File: src/rtl/modchip_pkg.sv
// Shared types and constants for the modchip SPI receive path.
// Pure declarations: no latency, no backpressure.
package modchip_pkg;

    localparam int BYTE_W      = 8;
    localparam int BITCNT_W    = 3;
    localparam int BYTECNT_MAX = 255;

    typedef enum logic {
        IDLE = 1'b0,
        RECV = 1'b1
    } rx_state_t;

    typedef logic [BYTE_W-1:0]   byte_t;
    typedef logic [BITCNT_W-1:0] bitcnt_t;

    // Shift one serial bit into the partial byte in the selected bit order.
    function automatic byte_t shift_in(input byte_t cur, input logic bit_in, input bit msb_first);
        byte_t nxt;
        if (msb_first) begin
            nxt = {cur[BYTE_W-2:0], bit_in};
        end else begin
            nxt = {bit_in, cur[BYTE_W-1:1]};
        end
        return nxt;
    endfunction

endpackage

File: src/rtl/modchip_spi_rx_if.sv
// SPI pin bundle plus the parallel byte bus handed to the key-check stage.
// master = receiver side, slave = pin driver / byte consumer side.
interface modchip_spi_rx_if;
    import modchip_pkg::*;

    logic         spi_sclk;
    logic         spi_cs_n;
    logic         spi_mosi;
    byte_t        uprocessor_din;
    logic         uprocessor_wren;
    logic         frame_err;
    logic         busy;
    logic [7:0]   byte_cnt;

    modport master (
        input  spi_sclk,
        input  spi_cs_n,
        input  spi_mosi,
        output uprocessor_din,
        output uprocessor_wren,
        output frame_err,
        output busy,
        output byte_cnt
    );

    modport slave (
        output spi_sclk,
        output spi_cs_n,
        output spi_mosi,
        input  uprocessor_din,
        input  uprocessor_wren,
        input  frame_err,
        input  busy,
        input  byte_cnt
    );

endinterface

File: src/rtl/modchip_sync.sv
// Multi-flop synchroniser for one asynchronous bit; latency DEPTH clk cycles.
// No backpressure: samples every cycle, resets to RST_VAL.
module modchip_sync #(
    parameter int   DEPTH   = 2,
    parameter logic RST_VAL = 1'b0
) (
    input  logic clk,
    input  logic rst,
    input  logic d,
    output logic q
);

    logic [DEPTH-1:0] stg;

    always_ff @(posedge clk or negedge rst) begin
        if (!rst) begin
            stg <= {DEPTH{RST_VAL}};
        end else begin
            stg <= {stg[DEPTH-2:0], d};
        end
    end

    assign q = stg[DEPTH-1];

endmodule

File: src/rtl/modchip_spi_rx.sv
// SPI mode-0 byte receiver; 8th raw sclk rise to wren is SYNC_STAGES+2 clk.
// No backpressure: every completed byte is presented for exactly one cycle.
module modchip_spi_rx
    import modchip_pkg::*;
#(
    parameter int SYNC_STAGES = 2,
    parameter bit MSB_FIRST   = 1'b1
) (
    input  logic                    clk,
    input  logic                    rst,
    modchip_spi_rx_if.master        bus
);

    logic       sclk_s;
    logic       cs_n_s;
    logic       mosi_s;
    logic       sclk_d;
    logic       valid_edge;

    rx_state_t  state_q;
    rx_state_t  state_nxt;
    logic       busy_c;
    logic       frame_end;

    byte_t      shreg_q;
    bitcnt_t    bitcnt_q;
    logic       byte_done_q;

    byte_t      din_q;
    logic       wren_q;
    logic       frame_err_q;
    logic [7:0] byte_cnt_q;

    modchip_sync #(.DEPTH(SYNC_STAGES), .RST_VAL(1'b0)) u_sync_sclk (
        .clk (clk),
        .rst (rst),
        .d   (bus.spi_sclk),
        .q   (sclk_s)
    );

    modchip_sync #(.DEPTH(SYNC_STAGES), .RST_VAL(1'b1)) u_sync_cs_n (
        .clk (clk),
        .rst (rst),
        .d   (bus.spi_cs_n),
        .q   (cs_n_s)
    );

    modchip_sync #(.DEPTH(SYNC_STAGES), .RST_VAL(1'b0)) u_sync_mosi (
        .clk (clk),
        .rst (rst),
        .d   (bus.spi_mosi),
        .q   (mosi_s)
    );

    always_ff @(posedge clk or negedge rst) begin
        if (!rst) begin
            sclk_d <= 1'b0;
        end else begin
            sclk_d <= sclk_s;
        end
    end

    // A deasserted select always beats a coincident sclk rise.
    assign valid_edge = sclk_s & ~sclk_d & ~cs_n_s;

    always_ff @(posedge clk or negedge rst) begin
        if (!rst) begin
            state_q <= IDLE;
        end else begin
            state_q <= state_nxt;
        end
    end

    always_comb begin
        state_nxt = state_q;
        case (state_q)
            IDLE:    if (!cs_n_s) state_nxt = RECV;
            RECV:    if (cs_n_s)  state_nxt = IDLE;
            default: state_nxt = IDLE;
        endcase
    end

    always_comb begin
        busy_c    = 1'b0;
        frame_end = 1'b0;
        if (state_q == RECV) begin
            busy_c    = 1'b1;
            frame_end = cs_n_s;
        end
    end

    // Byte assembly; the completed byte is held in shreg_q for one cycle
    // while byte_done_q is up, then copied to the output register.
    always_ff @(posedge clk or negedge rst) begin
        if (!rst) begin
            shreg_q     <= '0;
            bitcnt_q    <= '0;
            byte_done_q <= 1'b0;
        end else begin
            byte_done_q <= 1'b0;
            if (frame_end) begin
                shreg_q  <= '0;
                bitcnt_q <= '0;
            end else if (valid_edge) begin
                shreg_q     <= shift_in(shreg_q, mosi_s, MSB_FIRST);
                bitcnt_q    <= bitcnt_q + 1'b1;
                byte_done_q <= (bitcnt_q == '1);
            end
        end
    end

    // frame_err and wren are exclusive by construction: a partial byte at
    // frame end implies the counter did not just wrap.
    always_ff @(posedge clk or negedge rst) begin
        if (!rst) begin
            din_q       <= '0;
            wren_q      <= 1'b0;
            frame_err_q <= 1'b0;
            byte_cnt_q  <= '0;
        end else begin
            wren_q      <= byte_done_q;
            frame_err_q <= frame_end && (bitcnt_q != '0);
            if (byte_done_q) begin
                din_q <= shreg_q;
                if (byte_cnt_q != 8'(BYTECNT_MAX)) begin
                    byte_cnt_q <= byte_cnt_q + 8'd1;
                end
            end
        end
    end

    assign bus.uprocessor_din  = din_q;
    assign bus.uprocessor_wren = wren_q;
    assign bus.frame_err       = frame_err_q;
    assign bus.busy            = busy_c;
    assign bus.byte_cnt        = byte_cnt_q;

endmodule

File: src/flat_wrapper.sv
// flat-port wrapper written by rule: the top's interface ports become plain ports
module modchip_spi_rx_flat import modchip_pkg::*;
#(
    parameter int SYNC_STAGES = 2,
    parameter bit MSB_FIRST   = 1'b1
)
  (clk, rst, bus_spi_sclk, bus_spi_cs_n, bus_spi_mosi, bus_uprocessor_din, bus_uprocessor_wren, bus_frame_err, bus_busy, bus_byte_cnt);
  modchip_spi_rx_if bus_i ();
  input  logic clk;
  input  logic rst;
  input wire logic [$bits(bus_i.spi_sclk)-1:0] bus_spi_sclk;
  input wire logic [$bits(bus_i.spi_cs_n)-1:0] bus_spi_cs_n;
  input wire logic [$bits(bus_i.spi_mosi)-1:0] bus_spi_mosi;
  output wire logic [$bits(bus_i.uprocessor_din)-1:0] bus_uprocessor_din;
  output wire logic [$bits(bus_i.uprocessor_wren)-1:0] bus_uprocessor_wren;
  output wire logic [$bits(bus_i.frame_err)-1:0] bus_frame_err;
  output wire logic [$bits(bus_i.busy)-1:0] bus_busy;
  output wire logic [$bits(bus_i.byte_cnt)-1:0] bus_byte_cnt;
  assign bus_i.spi_sclk = bus_spi_sclk;
  assign bus_i.spi_cs_n = bus_spi_cs_n;
  assign bus_i.spi_mosi = bus_spi_mosi;
  assign bus_uprocessor_din = bus_i.uprocessor_din;
  assign bus_uprocessor_wren = bus_i.uprocessor_wren;
  assign bus_frame_err = bus_i.frame_err;
  assign bus_busy = bus_i.busy;
  assign bus_byte_cnt = bus_i.byte_cnt;
  modchip_spi_rx #(.SYNC_STAGES(SYNC_STAGES), .MSB_FIRST(MSB_FIRST)) u_core (.clk(clk), .rst(rst), .bus(bus_i));
endmodule
File: config.mk
export PLATFORM = asap7
export DESIGN_NAME = modchip_spi_rx_flat
export DESIGN_NICKNAME = d
export VERILOG_FILES = /design/src/rtl/modchip_pkg.sv /design/src/rtl/modchip_spi_rx_if.sv /design/src/rtl/modchip_sync.sv /design/src/rtl/modchip_spi_rx.sv /design/src/flat_wrapper.sv
export SDC_FILE = /design/constraint.sdc
export NUM_CORES = 1
export LEC_CHECK = 0
export BUFFER_PORTS_ARGS = -buffer_cell BUFx2_ASAP7_75t_R
export CORE_MARGIN = 0.5
export CORE_UTILIZATION = 32
export CORNER = TC
export CTS_BUF_LIST = BUFx16f_ASAP7_75t_R
export DETAILED_ROUTE_END_ITERATION = 8
export HOLD_SLACK_MARGIN = 5.0
export SLEW_MARGIN = 5
export SYNTH_ARGS = -nofsm -noshare
export SYNTH_HDL_FRONTEND = slang
export SYNTH_SLANG_ARGS = --single-unit
File: constraint.sdc
# times in ps, capacitances in fF
create_clock -name clk -period 215 [get_ports clk]
set_input_delay 32.25 -clock clk [delete_from_list [all_inputs] [get_ports clk]]
set_output_delay 32.25 -clock clk [all_outputs]
set_load 0.5 [all_outputs]
==> results_dict.tcl, run 1 <==
set metrics [dict create \
    grt_pass1_wl_um 669 \
    post_dp_cell_area_um2 30.3 \
    grt_pass1_vias 1447 \
    grt_use_total 0.0554 \
    die_y_um 9.72 \
    io_buffers 23 \
    avgSynthCellArea_um2 0.155 \
    startpoint_type "flip-flop" \
    ff2ff_setup_slack_ps 5 \
    rr_endpoint "u_core.bus.byte_cnt[0]$_DFFE_PN0P_" \
    pin_count 24 \
    synth.cell_area_um2 24.3 \
    n_antenna_cell 0 \
    ant_nets 0 \
    design_area_um2 32.3 \
    synth.largest_area_cell "DFFASRHQNx1" \
    cts_sinks 38 \
    status "finished, final reports clean" \
    ys_warn_count 1 \
    crit_arrival_ps 234 \
    grt_overflow_total 0 \
    skew_ps 3.27 \
    die_width_um 9.72 \
    slew_violations 0 \
    drtPass1Iterations 3 \
    p_int_w 0.000331 \
    hold_viol_final 0 \
    setup-violations-final 0 \
    max_freq_mhz 4760 \
    drc 0 \
    postCtsSetupBuffers 0 \
    wl_m2_um 160 \
    critPathCaptureType "flip-flop" \
    cts_tree "built" \
    coreArea_um2 74.6 \
    dr_total_vias 1568 \
    slowest_delay_ps 68 \
    final_cell_mix "38 x DFFASRHQNx1, 38 x TIEHIx1, 37 x INVx1" \
    tightest_slew_ps 97.8 \
    num_rows 32 \
    ys_ff_latch 38 \
    post_drt_wl_per_cell_um 1.29 \
    maxSlewHeadroom 0.694 \
    reg2regPathDepth 3 \
    finalNetCount 239 \
    r2r_start "u_core.bus.byte_cnt[2]$_DFFE_PN0P_" \
    pwr-share-seq 0.341 \
    hold_class "in2async" \
    cp_slowest_cell "OR5x1" \
    cp_num_cells 3 \
    ctsLongestPathBuffers 2 \
    hpwlAfterDp_um 280 \
    n_fill_cell 382 \
    cellLeakagePower_nw 23.5 \
    synth.distinct_cells 21 \
    m4_length_um 29 \
    pwr-share-comb 0.095 \
    cts.htree.levels 2 \
    syn_inst 157 \
    rsz0062_at_grt "no" \
    drive_above_1_share 0.328 \
    ys_seq_area_frac 0.593 \
    start_util 0.326 \
    viasPerCell 5.24 \
    critPathKind "reg2reg" \
    peakVddDrop_mv 5.56 \
    clkSlewWorstSetupHoldPaths_ps 11 \
    drv_cap 0 \
    drt-initial-drc-count 21 \
    period_needed_ps 210 \
    cts_root_buf "BUFx16f" \
    die_area_um2 94.4 \
    path_cells "OR5x1 -> OA21x2 -> XNOR2x2" \
    grt_max_degree 22 \
    synthTopCellsByArea "DFFASRHQNx1 59%, OA21x2 9.2%, INVx1 6.7%" \
    power_switching_share 0.260 \
    routed_wl_um 387 \
    gp_congestion 0.540 \
    numCtsBuffers 5 \
    area_growth_pct 33.0 \
    crit_family "simple AND/OR/NAND/NOR gates" \
    clk_latency_ps 40 \
    switching_power_w 0.000117 \
    wl_m3_um 191 \
    p_per_area_nw_per_um2 13800 \
    timing.final.crit_share 0.976 \
    setup_tns_ps 0 \
    yosysTopAreaCellShare 0.593 \
    clkPwrFrac 0.565 \
    critPathRequiredTime_ps 239 \
    path_max_fanout 6 \
    crit_buf_inv 0 \
]
[how the worst max path moves through the flow]
stage,end,from
3_3_place_gp,u_core.bus.byte_cnt[0]$_DFFE_PN0P_,u_core.bus.byte_cnt[2]$_DFFE_PN0P_
4_1_cts,u_core.bus.byte_cnt[0]$_DFFE_PN0P_,u_core.bus.byte_cnt[2]$_DFFE_PN0P_
5_1_grt,u_core.bus.byte_cnt[7]$_DFFE_PN0P_,u_core.bus.byte_cnt[2]$_DFFE_PN0P_
6_report,u_core.bus.byte_cnt[0]$_DFFE_PN0P_,u_core.bus.byte_cnt[2]$_DFFE_PN0P_
2_1_floorplan,u_core.bus.byte_cnt[7]$_DFFE_PN0P_,u_core.bus.byte_cnt[0]$_DFFE_PN0P_
3_5_place_dp,u_core.bus.byte_cnt[0]$_DFFE_PN0P_,u_core.bus.byte_cnt[2]$_DFFE_PN0P_
[routing by layer]
metal | vias up | part of all wire | global-route usage
M7 | - | 0 | 0
M6 | 0 | 0 | 0
M4 | 6 | 0.075 | 0.0245
M5 | 0 | 0.016 | 0.0185
M1 | 617 | - | -
M3 | 69 | 0.49 | 0.103
M2 | 876 | 0.41 | 0.128
[synthesized netlist by cell type]
cell and n:
AND2x2 2, AND3x1 4, AO21x1 2, AO31x2 2, AO32x1 8, BUFx2 7, DFFASRHQNx1 38, INVx1 37
NAND2x1 13, NOR2x1 5, NOR3x1 1, OA211x2 1, OA21x2 22, OAI21x1 1, OR2x2 1, OR3x1 4
OR4x1 4, OR5x1 2, TIEHIx1 1, XNOR2x1 1, XNOR2x2 1
[power groups by stage]
stage | logic [W] | clock network, W | registers [W]
CTS | 0.0000426 | 0.000255 | 0.000153
finish | 0.0000423 | 0.000253 | 0.000152
floorplan | 0.0000315 | 0 | 0.000154
global route | 0.0000455 | 0.000261 | 0.000153
detailed placement | 0.0000416 | 0 | 0.000155
global placement | 0.0000412 | 0 | 0.000155
[state kept, by name, indices dropped and copies added, names as in the netlist]
signal and cells:
u_core.bus.frame_err 1, u_core.byte_done_q 1, u_core.u_sync_sclk.stg 2, u_core.bitcnt_q 3, u_core.u_sync_mosi.stg 2, u_core.sclk_d 1
u_core.bus.uprocessor_wren 1, u_core.state_q 1, u_core.shreg_q 8, u_core.bus.byte_cnt 8, u_core.bus.uprocessor_din 8, u_core.u_sync_cs_n.stg 2
[per-stage QoR]
step | std cells | setup WS, ps | hold WS, ps | power (W) | utilization
after global routing | 299 | 0.972 | 6.36 | 0.000460 | 0.433
after CTS | 299 | 6.83 | 6.79 | 0.000450 | 0.433
after floorplan | 194 | -2.74 | 5.58 | 0.000186 | -
after detailed placement | 288 | 8.65 | 37.7 | 0.000197 | 0.406
final | 299 | 5.14 | 4.29 | 0.000447 | 0.433
after global placement | 288 | 8.92 | 37.6 | 0.000196 | 0.406
[kinds of logic (layout without fill, tap and decap cells)]
group                     Yosys count  in the layout  share of synthesized area
xor gates and xnor gates            2              2                     0.0138
buffers and inverters              44             85                     0.0876
AOI/OAI and AO/OA                  36             36                      0.167
other                               1             38                    0.00180
DFF                                38             38                      0.593
and+or+nand+nor                    36             36                      0.137
[cell type report]
type	count	area, um^2	area share
flip-flops and latches	38	14.4	0.446
tie cells	38	1.66	0.0514
clock buffers	5	1.60	0.0496
multi-input cells	74	7.73	0.239
repair buffers	40	3.24	0.100
inverters	37	1.62	0.0501
well taps	64	1.87	0.0577
clock inverters	3	0.204	0.00631
[worst reg2reg max path, delay by kind of cell, from the launching register on]
kind	cells	stage delay, ps
and+or+nand+nor	1	68
xor gates and xnor gates	1	29
DFF	1	64
AOI/OAI and AO/OA	1	33
[timing repair]
action	4_1_cts	5_1_grt
hold buffers	3	0
endpoints found under the setup margin	0	0
gates resized for setup	0	0
hold endpoints to repair	3	0
Power figures use the tool's default switching activity.
==> run 2, diff against run 1 <==
--- a/config.mk
+++ b/config.mk
@@ -5,13 +5,14 @@
 export SDC_FILE = /design/constraint.sdc
 export NUM_CORES = 1
 export LEC_CHECK = 0
-export BUFFER_PORTS_ARGS = -buffer_cell BUFx2_ASAP7_75t_R
 export CORE_MARGIN = 0.5
 export CORE_UTILIZATION = 32
 export CORNER = TC
 export CTS_BUF_LIST = BUFx16f_ASAP7_75t_R
 export DETAILED_ROUTE_END_ITERATION = 8
+export DONT_BUFFER_PORTS = 1
 export HOLD_SLACK_MARGIN = 5.0
+export SETUP_SLACK_MARGIN = 20.0
 export SLEW_MARGIN = 5
 export SYNTH_ARGS = -nofsm -noshare
 export SYNTH_HDL_FRONTEND = slang
==> results_dict.tcl, run 2 (synthesized netlist as in run 1, its figures left out) <==
set metrics [dict create \
    status "finished, final reports clean" \
    die_width_um 9.72 \
    grt_overflow_total 0 \
    cts.htree.levels 2 \
    die_area_um2 94.4 \
    critPathRequiredTime_ps 248 \
    clkSlewWorstSetupHoldPaths_ps 11 \
    drc 0 \
    viasPerCell 5.52 \
    hold_class "in2reg" \
    start_util 0.326 \
    area_growth_pct 28.5 \
    grt_pass1_wl_um 649 \
    cts_sinks 38 \
    maxSlewHeadroom 0.447 \
    cts_root_buf "BUFx16f" \
    hpwlAfterDp_um 259 \
    critPathKind "reg2reg" \
    n_fill_cell 370 \
    die_y_um 9.72 \
    max_freq_mhz 4820 \
    slew_violations 0 \
    io_buffers 0 \
    path_max_fanout 6 \
    critPathCaptureType "flip-flop" \
    startpoint_type "flip-flop" \
    final_cell_mix "38 x INVx1, 38 x DFFASRHQNx1, 38 x TIEHIx1" \
    placed_cells 263 \
    num_rows 32 \
    gp_congestion 0.491 \
    drtPass1Iterations 3 \
    post_dp_cell_area_um2 28.5 \
    post_drt_wl_per_cell_um 1.34 \
    grt_pass1_vias 1433 \
    ctsLongestPathBuffers 2 \
    coreArea_um2 74.6 \
    finalNonFillerCells 282 \
    crit_arrival_ps 240 \
    timing.final.crit_share 0.965 \
    period_needed_ps 207 \
    rsz0062_at_grt "yes" \
    tightest_slew_ps 177 \
    n_antenna_cell 0 \
    clk_latency_ps 40 \
    drt-initial-drc-count 40 \
    hold_viol_final 0 \
    fin_ws_ps 7.53 \
    peakVddDrop_mv 4.48 \
    cts_tree "built" \
    setup-violations-final 0 \
    finalNetCount 222 \
    ant_nets 0 \
    power_w 0.000441 \
    dr_total_vias 1558 \
    numCtsBuffers 5 \
    p_per_area_nw_per_um2 14100 \
    skew_ps 2.71 \
    design_area_um2 31.2 \
    pin_count 24 \
    routed_wl_um 379 \
    grt_max_degree 39 \
    pre_cts_ws_ps 4.59 \
    grt_use_total 0.0529 \
    drv_cap 0 \
    cellLeakagePower_nw 21.9 \
    drive_above_1_share 0.280 \
]
-- run 2: cell count changes in the layout (fill, tap and decap cells not counted), sizes merged --
cell  previous run  this run
BUF             45        28
-- run 2: path summary, 6_finish.rpt --
check	cells past startpoint	slack, ps	from	endpoint
max reg2reg	4	8	u_core.bus.byte_cnt[1]$_DFFE_PN0P_	u_core.bus.byte_cnt[6]$_DFFE_PN0P_
min reg2reg	1	47	u_core.u_sync_sclk.stg[0]$_DFF_PN0_	u_core.u_sync_sclk.stg[1]$_DFF_PN0_
max	4	8	u_core.bus.byte_cnt[1]$_DFFE_PN0P_	u_core.bus.byte_cnt[6]$_DFFE_PN0P_
max in group asynchronous	1	109	rst	u_core.u_sync_cs_n.stg[1]$_DFF_PN1_
min	2	11	bus_spi_mosi	u_core.u_sync_mosi.stg[0]$_DFF_PN0_
min in group asynchronous	1	21	rst	u_core.bus.byte_cnt[6]$_DFFE_PN0P_
-- run 2: through the flow --
stage | utilization | TNS [ps] | hold slack, ps
2_1_floorplan | - | -4.93 | 5.58
3_3_place_gp | 0.382 | 0 | 11.8
4_1_cts | 0.416 | 0 | 10.8
6_report | 0.418 | 0 | 11.0
5_1_grt | 0.418 | 0 | 8.99
3_5_place_dp | 0.382 | 0 | 11.7
-- run 2: what timing repair did --
action,CTS,global route
endpoints found under the hold margin,41,0
pin swaps,7,4
setup buffers,3,1
gates resized for setup,1,1
endpoints found under the setup margin,7,11
cloned,0,0
hold buffers,7,0
-- run 2: final cells by class --
class                           count  area (um^2)  share of cell area
Tie cell                           38         1.66              0.0532
Sequential cell                    38         14.4               0.461
Timing Repair Buffer               23         2.03              0.0649
Clock inverter                      3        0.160             0.00514
Clock buffer                        5         1.60              0.0514
Multi-Input combinational cell     74         7.89               0.253
Tap cell                           64         1.87              0.0598
Inverter                           37         1.62              0.0518
-- run 2: worst max-delay path: stages, from the launching register on --
cell	delay, ps
DFFASRHQNx1	62
BUFx3	25
OR4x2	56
OR4x1	38
OA21x2	19
-- run 2: routing by layer --
layer	share of wire	wire length, um	global-route usage
M7	0	0	0
M4	0.066	25	0.0186
M6	0	0	0
M3	0.49	187	0.0984
M5	0.026	10	0.0215
M2	0.41	156	0.123
-- run 2: where the power goes --
part,leakage (nW),internal (W),switching [W]
clock network,2.69,0.000163,0.0000830
logic,13.4,0.0000175,0.0000237
registers,5.87,0.000148,0.00000524
total,21.9,0.000329,0.000112
==> run 3, diff against run 2 <==
--- a/config.mk
+++ b/config.mk
@@ -5,12 +5,12 @@
 export SDC_FILE = /design/constraint.sdc
 export NUM_CORES = 1
 export LEC_CHECK = 0
+export BUFFER_PORTS_ARGS = -buffer_cell BUFx2_ASAP7_75t_R
 export CORE_MARGIN = 0.5
 export CORE_UTILIZATION = 32
 export CORNER = TC
 export CTS_BUF_LIST = BUFx16f_ASAP7_75t_R
 export DETAILED_ROUTE_END_ITERATION = 8
-export DONT_BUFFER_PORTS = 1
 export HOLD_SLACK_MARGIN = 5.0
 export SETUP_SLACK_MARGIN = 20.0
 export SLEW_MARGIN = 5
==> results_dict.tcl, run 3 (synthesized netlist as in run 1, its figures left out) <==
set metrics [dict create \
    status "finished, final reports clean" \
    grt_max_degree 22 \
    critPathKind "reg2reg" \
    pwr-share-comb 0.096 \
    startpoint_type "flip-flop" \
    finalNonFillerCells 304 \
    m4_length_um 21 \
    slew_violations 0 \
    max_freq_mhz 4840 \
    num_rows 32 \
    n_antenna_cell 0 \
    drtPass1Iterations 3 \
    rsz0062_at_grt "yes" \
    cts_tree "built" \
    peakVddDrop_mv 5.82 \
    finalNetCount 244 \
    critPathRequiredTime_ps 237 \
    r2r_start "u_core.bus.byte_cnt[4]$_DFFE_PN0P_" \
    numCtsBuffers 5 \
    drc 0 \
    drive_above_1_share 0.354 \
    grt_pass1_wl_um 667 \
    area_growth_pct 35.5 \
    hold_viol_final 0 \
    clkPwrFrac 0.564 \
    io_buffers 23 \
    pwr-share-seq 0.340 \
    ff2ff_setup_slack_ps 8 \
    grt_use_m4 0.0207 \
    post_drt_wl_per_cell_um 1.29 \
    clk_latency_ps 41 \
    p_int_w 0.000331 \
    hold_class "in2async" \
    path_max_fanout 6 \
    hpwlAfterDp_um 281 \
    critPathCaptureType "flip-flop" \
    grt_use_total 0.0539 \
    clkSlewWorstSetupHoldPaths_ps 11 \
    grt_pass1_vias 1455 \
    gp_congestion 0.531 \
    drt-initial-drc-count 45 \
    wl_m2_um 163 \
    dr_total_vias 1599 \
    die_area_um2 94.4 \
    routed_wl_um 393 \
    ant_nets 0 \
    grtUsagem2 0.127 \
    die_y_um 9.72 \
    cellLeakagePower_nw 25.1 \
    ctsLongestPathBuffers 2 \
    placed_cells 288 \
    die_width_um 9.72 \
    maxSlewHeadroom 0.679 \
    final_cell_mix "38 x DFFASRHQNx1, 38 x TIEHIx1, 36 x INVx1" \
    start_util 0.326 \
    p_per_area_nw_per_um2 13600 \
    tightest_slew_ps 103 \
    path_cells "OR5x1 -> BUFx3 -> OAI21x1 -> OA21x2" \
    slowest_delay_ps 66 \
    period_needed_ps 207 \
    pin_count 24 \
    grt_overflow_total 0 \
    wl_m3_um 202 \
    drv_cap 0 \
    switching_power_w 0.000117 \
    cts_sinks 38 \
    crit_family "simple AND/OR/NAND/NOR gates" \
    cp_slowest_cell "OR5x1" \
    setup-violations-final 0 \
    cts.htree.levels 2 \
    use_m3 0.104 \
    crit_arrival_ps 229 \
    setup_tns_ps 0 \
    crit_buf_inv 1 \
    cts_root_buf "BUFx16f" \
    timing.final.crit_share 0.961 \
    crit_path_start "u_core.bus.byte_cnt[4]$_DFFE_PN0P_" \
    n_fill_cell 398 \
    power_switching_share 0.261 \
    coreArea_um2 74.6 \
    grt.busiest_layer "M2" \
    skew_ps 2.86 \
    viasPerCell 5.26 \
]
==> run 3: changes by cell type in the layout (fill, tap and decap cells not counted), sizes merged <==
cell	before	now
BUF	28	50
==> run 3: layout make-up <==
type	count	area (um^2)	share of cell area
Sequential cell	38	14.4	0.437
Clock buffer	5	1.60	0.0487
Tie cell	38	1.66	0.0505
Inverter	37	1.65	0.0500
Clock inverter	3	0.204	0.00620
Tap cell	64	1.87	0.0567
Timing Repair Buffer	45	3.75	0.114
Multi-Input combinational cell	74	7.80	0.237
==> run 3: final timing paths <==
path                                                             to  cells past startpoint
max in group asynchronous        u_core.bus.byte_cnt[0]$_DFFE_PN0P_                      2
setup reg to reg                 u_core.bus.byte_cnt[5]$_DFFE_PN0P_                      4
setup / recovery                 u_core.bus.byte_cnt[5]$_DFFE_PN0P_                      4
min in group clk                u_core.u_sync_mosi.stg[0]$_DFF_PN0_                      2
hold reg to reg                 u_core.u_sync_sclk.stg[1]$_DFF_PN0_                      1
hold / removal             u_core.bus.uprocessor_din[0]$_DFFE_PN0P_                      1
==> run 3: power groups by stage <==
stage	Clock [W]	Combinational (W)	Sequential, W
after floorplan	0	0.0000318	0.000154
after global placement	0	0.0000417	0.000155
after detailed placement	0	0.0000420	0.000155
after CTS	0.000255	0.0000430	0.000153
after global routing	0.000261	0.0000457	0.000153
final	0.000253	0.0000428	0.000152
==> run 3: stage by stage <==
stage	utilization	area, um^2	hold WS [ps]	worst slack [ps]	power [W]
after global routing	0.441	32.9	6.65	4.29	0.000460
final	0.441	32.9	2.62	8.37	0.000448
after CTS	0.438	32.7	6.75	6.28	0.000451
after global placement	0.407	30.4	37.6	8.29	0.000197
after floorplan	-	26.0	5.58	-2.63	0.000186
after detailed placement	0.407	30.4	37.7	6.25	0.000197
==> run 3: worst reg2reg max path, stage by stage, from the launching register on <==
cell and delay [ps]:
DFFASRHQNx1 59, OR5x1 67, BUFx3 28, OAI21x1 11
OA21x2 24
==> run 3: repair_timing <==
item                                   in CTS  in global routing
setup buffers                               3                  2
hold buffers                                3                  0
pin swaps                                   5                  3
endpoints found under the hold margin       3                  0
gates resized for setup                     1                  5
setup endpoints to repair                   7                 10
gates cloned                                0                  0
==> run 3: layer usage <==
layer  up-vias  part of all wire
M1         627                 -
M7           -                 0
M4           7             0.053
M5           0             0.010
M3          47              0.51
M6           0                 0
M2         918              0.41
